$ cat src/rtl/cpu_muldiv_unit.sv
// Iterative unsigned multiply/divide unit: one bit per clock, fixed WIDTH-cycle
// latency, single-cycle write request towards cpu_reg.
module cpu_muldiv_unit #(
    parameter int WIDTH    = 32,
    parameter int REG_ADDR = 5
) (
    input  logic                clk,
    input  logic                reset,
    input  logic                start,
    input  logic [1:0]          op,
    input  logic [WIDTH-1:0]    a,
    input  logic [WIDTH-1:0]    b,
    input  logic [REG_ADDR-1:0] dest,
    output logic                busy,
    output logic                write,
    output logic [REG_ADDR-1:0] write_reg,
    output logic [WIDTH-1:0]    write_data
);

    localparam int CW = (WIDTH > 1) ? $clog2(WIDTH) : 1;
    localparam logic [CW-1:0] LAST_ITER = CW'(WIDTH - 1);

    localparam logic [1:0] IDLE = 2'd0;
    localparam logic [1:0] RUN  = 2'd1;
    localparam logic [1:0] DONE = 2'd2;

    localparam logic [1:0] OP_MUL   = 2'b00;
    localparam logic [1:0] OP_MULHU = 2'b01;
    localparam logic [1:0] OP_DIVU  = 2'b10;
    localparam logic [1:0] OP_REMU  = 2'b11;

    logic [1:0]          state;
    logic [CW-1:0]       count;
    logic [1:0]          op_q;
    logic [REG_ADDR-1:0] dest_q;
    logic [WIDTH-1:0]    a_q;
    logic [WIDTH-1:0]    b_q;
    logic [2*WIDTH-1:0]  prod;
    logic [WIDTH-1:0]    rem;
    logic [WIDTH-1:0]    quo;

    logic [WIDTH:0]      mul_sum;
    logic [2*WIDTH-1:0]  prod_next;
    logic [WIDTH:0]      div_shift;
    logic [WIDTH:0]      div_diff;
    logic [WIDTH-1:0]    rem_next;
    logic [WIDTH-1:0]    quo_next;
    logic [WIDTH-1:0]    result_next;

    assign busy  = (state != IDLE);
    assign write = (state == DONE);

    // Both datapaths step every RUN cycle; op_q only picks which one is reported.
    // Multiply keeps the multiplier in the low half of prod and shifts it out LSB first.
    // Divide forms a WIDTH+1-bit trial remainder, so a zero divisor naturally
    // yields an all-ones quotient and a remainder equal to the dividend.
    always_comb begin
        mul_sum     = {1'b0, prod[2*WIDTH-1:WIDTH]} + {1'b0, (prod[0] ? a_q : {WIDTH{1'b0}})};
        prod_next   = {mul_sum, prod[WIDTH-1:1]};
        div_shift   = {rem, quo[WIDTH-1]};
        div_diff    = div_shift - {1'b0, b_q};
        rem_next    = div_diff[WIDTH] ? div_shift[WIDTH-1:0] : div_diff[WIDTH-1:0];
        quo_next    = {quo[WIDTH-2:0], ~div_diff[WIDTH]};
        result_next = prod_next[WIDTH-1:0];
        case (op_q)
            OP_MUL:   result_next = prod_next[WIDTH-1:0];
            OP_MULHU: result_next = prod_next[2*WIDTH-1:WIDTH];
            OP_DIVU:  result_next = quo_next;
            OP_REMU:  result_next = rem_next;
            default:  result_next = prod_next[WIDTH-1:0];
        endcase
    end

    // Start is only looked at in IDLE, so requests during RUN or DONE are dropped.
    always_ff @(posedge clk or negedge reset) begin
        if (!reset) begin
            state      <= IDLE;
            count      <= '0;
            op_q       <= '0;
            dest_q     <= '0;
            a_q        <= '0;
            b_q        <= '0;
            prod       <= '0;
            rem        <= '0;
            quo        <= '0;
            write_reg  <= '0;
            write_data <= '0;
        end else begin
            case (state)
                IDLE: begin
                    if (start) begin
                        a_q    <= a;
                        b_q    <= b;
                        op_q   <= op;
                        dest_q <= dest;
                        count  <= '0;
                        prod   <= {{WIDTH{1'b0}}, b};
                        rem    <= '0;
                        quo    <= a;
                        state  <= RUN;
                    end
                end
                RUN: begin
                    prod  <= prod_next;
                    rem   <= rem_next;
                    quo   <= quo_next;
                    count <= count + 1'b1;
                    if (count == LAST_ITER) begin
                        write_reg  <= dest_q;
                        write_data <= result_next;
                        state      <= DONE;
                    end
                end
                DONE: begin
                    state <= IDLE;
                end
                default: begin
                    state <= IDLE;
                end
            endcase
        end
    end

endmodule

$ cat config.mk
export PLATFORM = ihp-sg13g2
export DESIGN_NAME = cpu_muldiv_unit
export DESIGN_NICKNAME = d
export VERILOG_FILES = /design/src/rtl/cpu_muldiv_unit.sv
export SDC_FILE = /design/constraint.sdc
export NUM_CORES = 1
export LEC_CHECK = 0
export ABC_AREA = 1
export BUFFER_PORTS_ARGS = -buffer_cell sg13g2_buf_2
export CORE_MARGIN = 25
export CORE_UTILIZATION = 60
export CTS_CLUSTER_SIZE = 7
export DETAILED_ROUTE_END_ITERATION = 8
export PLACE_DENSITY = 0.9
export SLEW_MARGIN = 10
export SYNTH_ARGS = -nofsm -noshare
export SYNTH_HDL_FRONTEND = slang
export SYNTH_SLANG_ARGS = --single-unit
$ cat constraint.sdc
create_clock -name clk -period 6.55 [get_ports clk]
set_input_delay 1.31 -clock clk [delete_from_list [all_inputs] [get_ports clk]]
set_output_delay 1.31 -clock clk [all_outputs]
set_load 0.01 [all_outputs]
==> Flow_metrics.wiki, run 1 <==
{| class="wikitable"
! Metric !! Value
|-
| Run status || finished clean
|-
| Worst path arrival time || 3.97 ns
|-
| Total die area || 0.0646 mm2
|-
| Count of TritonRoute iterations in the first routing pass || 5
|-
| Area of the mapped netlist || 0.0250 mm2
|-
| Number of antenna violations at the first check in global routing || 0
|-
| Tap cell count || 0
|-
| Leading cell type in the layout, fill and taps excluded || nand2_1
|-
| Max-slew violation count || 0
|-
| Number of buffers added by the clock tree synthesis step || 44
|-
| Period utilisation layout || 57.8%
|-
| Fraction of final layout cells with drive strength greater than 1 || 10.4%
|-
| Via count of the first global-routing pass || 12,600
|-
| Cell type with the highest aggregate area in the netlist || dfrbpq_1
|-
| Die span in y || 254 um
|-
| Routed WL per cell || 28.1 um
|-
| Reg2Reg Setup Slack || 2.76 ns
|-
| CTS Root Cell || buf_8
|-
| Worst setup skew after layout || 0.00904 ns
|-
| Most frequent cells in the layout || 261 x nand2_1, 243 x dfrbpq_1, 211 x a21oi_1
|-
| Hold Crit Class || reg -> reg
|-
| Largest net degree at the start of global routing || 9
|-
| Total of max-cap violations || 0
|-
| Launch point of the worst hold path || prod[62]$_DFFE_PN0P_
|-
| Max Clock Freq || 0.264 GHz
|-
| Area fraction of the dominant cell type after synthesis || 47.6%
|-
| Post-CTS repair timing setup buffer count || 0
|-
| Transition time of the tightest slew-check pin || 0.525 ns
|-
| Metal4 WL || 4080 um
|-
| Remaining max-slew budget at the tightest pin || 79.0%
|-
| Number of flip-flops under the largest register name || 64
|-
| IO buf count || 112
|-
| Total nets after synthesis || 1,829
|-
| GRT Total Usage || 11.1%
|-
| Endpoints failing setup || 0
|-
| CP endpoint kind || flip-flop
|-
| Buffers from clock root to sink, at most || 3
|-
| ANT cells || 0
|-
| Initial core utilization || 61.4%
|-
| Number of nets in the layout || 2,037
|-
| Register name with the most flops || prod
|-
| Sink Count || 243
|-
| Final min period || 3.79 ns
|-
| Wire length on Metal2 || 27,200 um
|-
| Initial detailed-routing violation count || 1,092
|-
| I/O Pins || 113
|-
| TritonCTS clock tree || built
|-
| Crit-path most repeated cell || nand2_1
|-
| Seq cells post-synth || 243
|-
| Element type at the critical path start || flip-flop
|-
| Metal3 Routed Length || 24,000 um
|-
| Residual antenna-violating net count after detailed routing || 0
|-
| Number of rows created at floorplan || 53
|-
| Wire length of the first global-routing pass || 85,900 um
|-
| Post-DR vias/cell || 6.59
|-
| Count of cells resized by post-cts repair || 0
|-
| Final global-route overflow total || 0
|-
| Largest fanout of any net on the critical path || 8
|-
| Data required time of the critical path || 6.73 ns
|-
| Final weighted congestion of routability-driven global placement || 0.514
|-
| Worst r2r path cells || 40
|-
| Fin Setup TNS || 0 ns
|-
| Via count || 13,000
|-
| Number of design rule violations left after detail routing || 0
|-
| Worst hold path cell count || 2
|-
| Placeable Area || 0.0408 mm2
|-
| Reg-to-reg critical path endpoint || write_data[29]$_DFFE_PN0P_
|-
| Number of different library cells in the post-synthesis netlist || 28
|-
| Total half-perimeter wirelength after legalization and detailed placement || 42,800 um
|-
| Clock transition at the registers of the reported paths || 0.03 ns
|-
| Final Hold Viols || 0
|-
| Cts-stage hold buffer count || 0
|-
| Routed Wire Length || 55,300 um
|-
| Average footprint of a synthesized cell || 14.3 um2
|-
| Min-Delay Endpoint || prod[62]$_DFFE_PN0P_
|-
| Syn Inst Count || 1,755
|-
| Delay of the slowest cell on the worst path || 0.25 ns
|-
| H-tree levels || 3
|-
| DIE WIDTH || 254 um
|-
| CP max stage cell || dfrbpq_1
|-
| Crit Reg-Reg Startpoint || prod[0]$_DFFE_PN0P_
|-
| Total of warnings raised by yosys || 1
|-
| Dominant cells by area after synthesis || dfrbpq_1 48%, a21oi_1 7.7%, nand2_1 7.6%
|-
| Type of the setup path with the least slack || reg -> reg
|-
| Pins over their fanout limit || 0
|-
| Clock insertion delay at the later pin of the skew report || 0.31 ns
|-
| Area overhead of the layout relative to synthesis || 12.5%
|-
| Sequential share of the synthesized area || 47.6%
|-
| RSZ-0062 raised after global routing || false
|}
-- per-layer routing --
layer / share of wire [%] / track usage [%] / vias up
Metal5: 0.12 / 0 / -
Metal3: 43 / 17.1 / 681
Metal2: 49 / 28.0 / 5898
Metal4: 7.4 / 0.654 / 10
Metal1: - / - / 6369
-- final cells by class --
cell class                      count  area (um2)
Inverter                          207        1140
Clock buffer                       49        2030
Multi-Input combinational cell   1196       10900
Clock inverter                      1        7.26
Sequential cell                   243       11900
Fill cell                        1849       12600
Timing Repair Buffer              271        2170
-- cells by family after synthesis --
| logic type | share of synthesized area, % |
|---|---|
| AO/OA/AOI/OAI | 17.7 |
| AND/OR/NAND/NOR | 21.2 |
| XOR/XNOR | 3.25 |
| flip-flops | 47.6 |
| buffers and inverters | 8.82 |
| multiplexers | 1.38 |
-- cell usage after synthesis --
library cell and count:
nor2_1 160, o21ai_1 129, and2_1 4, a22oi_1 109, and3_1 8, nand2_2 30, xor2_1 13, mux2_1 19
buf_16 2, a21oi_2 9, buf_2 16, buf_1 78, xnor2_1 43, inv_4 1, a221oi_1 3, buf_4 4
dfrbpq_1 243, nor4_1 1, nor2_2 1, nand3_1 58, nand2b_1 87, nor3_1 28, inv_2 2, nor2b_1 22
nand2_1 261, buf_8 9, inv_1 204, a21oi_1 211
-- through the flow --
step	utilization [%]	instance area, um2	instances	setup WS, ns	hold slack, ns
finish	69.1	28200	1967	2.76	0.298
global route	69.1	28200	1967	2.36	0.311
floorplan	-	25000	1755	3.63	0.261
detailed placement	64.1	26100	1917	2.89	0.277
global placement	64.1	26100	1917	3.02	0.271
CTS	69.1	28200	1967	2.85	0.301
-- worst max-delay path, delay by kind of cell, from the launching register on --
family                    cells  cell delay [ns]
xor gates and xnor gates      1             0.13
buffers and inverters         3             0.39
DFF                           1             0.25
and+or+nand+nor              36             2.88
-- worst max-delay path by stage --
stage	startpoint	to
final	prod[0]$_DFFE_PN0P_	write_data[29]$_DFFE_PN0P_
after global routing	quo[31]$_DFFE_PN0P_	write_data[14]$_DFFE_PN0P_
after CTS	rem[0]$_DFFE_PN0P_	write_data[14]$_DFFE_PN0P_
after detailed placement	rem[0]$_DFFE_PN0P_	write_data[14]$_DFFE_PN0P_
after global placement	rem[0]$_DFFE_PN0P_	write_data[11]$_DFFE_PN0P_
after floorplan	rem[0]$_DFFE_PN0P_	write_data[21]$_DFFE_PN0P_
Power of run 1 is left out: the tool's default activity adds up to more than one toggle a clock period on the data nets, which glitch-free logic cannot reach.
==> inputs of run 2 (changes only) <==
==> constraint.sdc (replaced) <==
create_clock -name clk -period 3.53 [get_ports clk]
set_input_delay 0.706 -clock clk [delete_from_list [all_inputs] [get_ports clk]]
set_output_delay 0.706 -clock clk [all_outputs]
set_load 0.01 [all_outputs]
==> run 2 against run 1 <==
Against the previous run: the run now ends with setup timing unresolved; worst setup slack lost 2.9 ns; global-route usage is essentially flat; first-iteration DRC count grew 16%; non-clock buffer count grew 68; sequential share of layout area shrank 1.2 points; cell area grew 3.0%; critical path type unchanged.
==> Flow_metrics.wiki, run 2 (same netlist as run 1, synthesis figures left out) <==
{| class="wikitable"
! Metric !! Value
|-
| GRT Total Usage || 11.2%
|-
| IO buf count || 112
|-
| ANT cells || 0
|-
| Largest fanout of any net on the critical path || 8
|-
| Number of rows created at floorplan || 53
|-
| Most frequent cells in the layout || 240 x dfrbpq_1, 237 x nand2_1, 212 x buf_1
|-
| TritonCTS clock tree || built
|-
| Largest net degree at the start of global routing || 9
|-
| Final min period || 3.66 ns
|-
| Wire length of the first global-routing pass || 85,800 um
|-
| Number of nets in the layout || 2,105
|-
| Metal3 Routed Length || 24,600 um
|-
| Total die area || 0.0646 mm2
|-
| Area overhead of the layout relative to synthesis || 15.9%
|-
| Final weighted congestion of routability-driven global placement || 0.512
|-
| Total half-perimeter wirelength after legalization and detailed placement || 42,800 um
|-
| Cts-stage hold buffer count || 0
|-
| Multi-input logic area || 0.0111 mm2
|-
| Number of buffers added by the clock tree synthesis step || 44
|-
| Number of flip-flops under the largest register name || 64
|-
| Number of design rule violations left after detail routing || 0
|-
| Max Clock Freq || 0.274 GHz
|-
| Buffers from clock root to sink, at most || 3
|-
| Initial core utilization || 61.4%
|-
| Worst Setup SP || b_q[1]$_DFFE_PN0P_
|-
| Residual antenna-violating net count after detailed routing || 0
|-
| Element type at the critical path start || flip-flop
|-
| Final Hold Viols || 0
|-
| Reg-to-reg critical path endpoint || write_data[10]$_DFFE_PN0P_
|-
| Period utilisation layout || 104%
|-
| Clock insertion delay at the later pin of the skew report || 0.30 ns
|-
| Metal4 WL || 5450 um
|-
| DIE WIDTH || 254 um
|-
| Endpoints failing setup || 45
|-
| CP endpoint kind || flip-flop
|-
| Post-placement cell area || 0.0262 mm2
|-
| Pins over their fanout limit || 0
|-
| Transition time of the tightest slew-check pin || 0.375 ns
|-
| Total of max-cap violations || 0
|-
| RSZ-0062 raised after global routing || true
|-
| Crit-path most repeated cell || nand2_2
|-
| CP max stage cell || dfrbpq_1
|-
| Type of the setup path with the least slack || reg -> reg
|-
| Delay of the slowest cell on the worst path || 0.21 ns
|-
| Post-DR vias/cell || 6.67
|-
| I/O Pins || 113
|-
| Routed Wire Length || 58,500 um
|-
| Final global-route overflow total || 0
|-
| Data required time of the critical path || 3.71 ns
|-
| Final Instance Area || 0.0290 mm2
|-
| Run status || complete, but fails checks
|-
| Worst setup skew after layout || 0.00823 ns
|-
| Crit Reg-Reg Startpoint || b_q[1]$_DFFE_PN0P_
|-
| Number of fill cells in the layout || 1,689
|-
| Clock transition at the registers of the reported paths || 0.03 ns
|-
| Worst hold path cell count || 1
|-
| Via count || 13,600
|-
| Max-slew violation count || 0
|-
| Cells after DPL || 1,928
|-
| Non-filler instance count after layout || 2,035
|-
| Failing checks || setup timing
|-
| Wire length on Metal2 || 28,400 um
|-
| Initial detailed-routing violation count || 1,267
|-
| CTS Root Cell || buf_8
|-
| Register name with the most flops || prod
|-
| Via count of the first global-routing pass || 12,500
|-
| CP endpoint || write_data[10]$_DFFE_PN0P_
|-
| Worst path arrival time || 3.83 ns
|-
| Reg2Reg Setup Slack || -0.13 ns
|-
| Count of TritonRoute iterations in the first routing pass || 5
|-
| Die span in y || 254 um
|-
| Fraction of final layout cells with drive strength greater than 1 || 12.9%
|-
| Remaining max-slew budget at the tightest pin || 85.0%
|-
| Number of antenna violations at the first check in global routing || 0
|-
| H-tree levels || 3
|-
| Hold Crit Class || reg -> reg
|-
| Storage element area || 0.0119 mm2
|-
| Routed WL per cell || 28.8 um
|-
| Placeable Area || 0.0408 mm2
|-
| PnR worst setup slack || -0.125 ns
|-
| Sink Count || 243
|-
| Tap cell count || 0
|-
| Worst r2r path cells || 38
|-
| Leading cell type in the layout, fill and taps excluded || dfrbpq_1
|}
run 2: changes by cell type in the layout (fill, tap and decap cells not counted), sizes merged:
cell  before  now
buf      320  388
run 2: area by class of cell:
type | instances | share of cell area [%]
Clock buffer | 49 | 6.99
Inverter | 207 | 3.93
Clock inverter | 1 | 0.0250
Multi-Input combinational cell | 1196 | 38.2
Sequential cell | 243 | 41.0
Timing Repair Buffer | 339 | 9.84
run 2: worst max-delay path, delay by kind of cell (launching register included):
family | cells | cell delay (ns)
buf+inv | 3 | 0.28
simple gates | 32 | 2.77
flops | 1 | 0.21
compound gates | 3 | 0.26
run 2: repair_timing:
| item | in CTS | in global routing |
|---|---|---|
| setup endpoints to repair | 8 | 71 |
| gates resized for setup | 4 | 65 |
| pin swaps | 0 | 27 |
| setup buffers | 0 | 57 |
run 2: worst min-delay path by stage:
stage	from	end	slack (ns)
finish	count[3]$_DFFE_PN0P_	count[3]$_DFFE_PN0P_	0.30
global route	count[3]$_DFFE_PN0P_	count[3]$_DFFE_PN0P_	0.30
CTS	count[3]$_DFFE_PN0P_	count[3]$_DFFE_PN0P_	0.29
detailed placement	count[3]$_DFFE_PN0P_	count[3]$_DFFE_PN0P_	0.28
global placement	count[2]$_DFFE_PN0P_	count[2]$_DFFE_PN0P_	0.27
floorplan	count[3]$_DFFE_PN0P_	count[3]$_DFFE_PN0P_	0.26
run 2: metal layers:
| metal | part of all wire [%] | GRT usage (%) |
|---|---|---|
| Metal2 | 49 | 28.4 |
| Metal3 | 42 | 16.9 |
| Metal4 | 9.3 | 0.574 |
| Metal5 | 0.082 | 0 |
run 2: metrics by stage:
step | worst slack [ns] | hold WS (ns) | utilization, % | TNS, ns
finish | -0.125 | 0.296 | 71.2 | -2.94
floorplan | 0.606 | 0.261 | - | 0
global placement | 0.172 | 0.271 | 64.3 | 0
CTS | 0.00128 | 0.289 | 69.3 | 0
global route | -0.350 | 0.299 | 71.2 | -17.08
detailed placement | 0.0220 | 0.282 | 64.3 | 0
Power of run 2 is left out for the same reason.
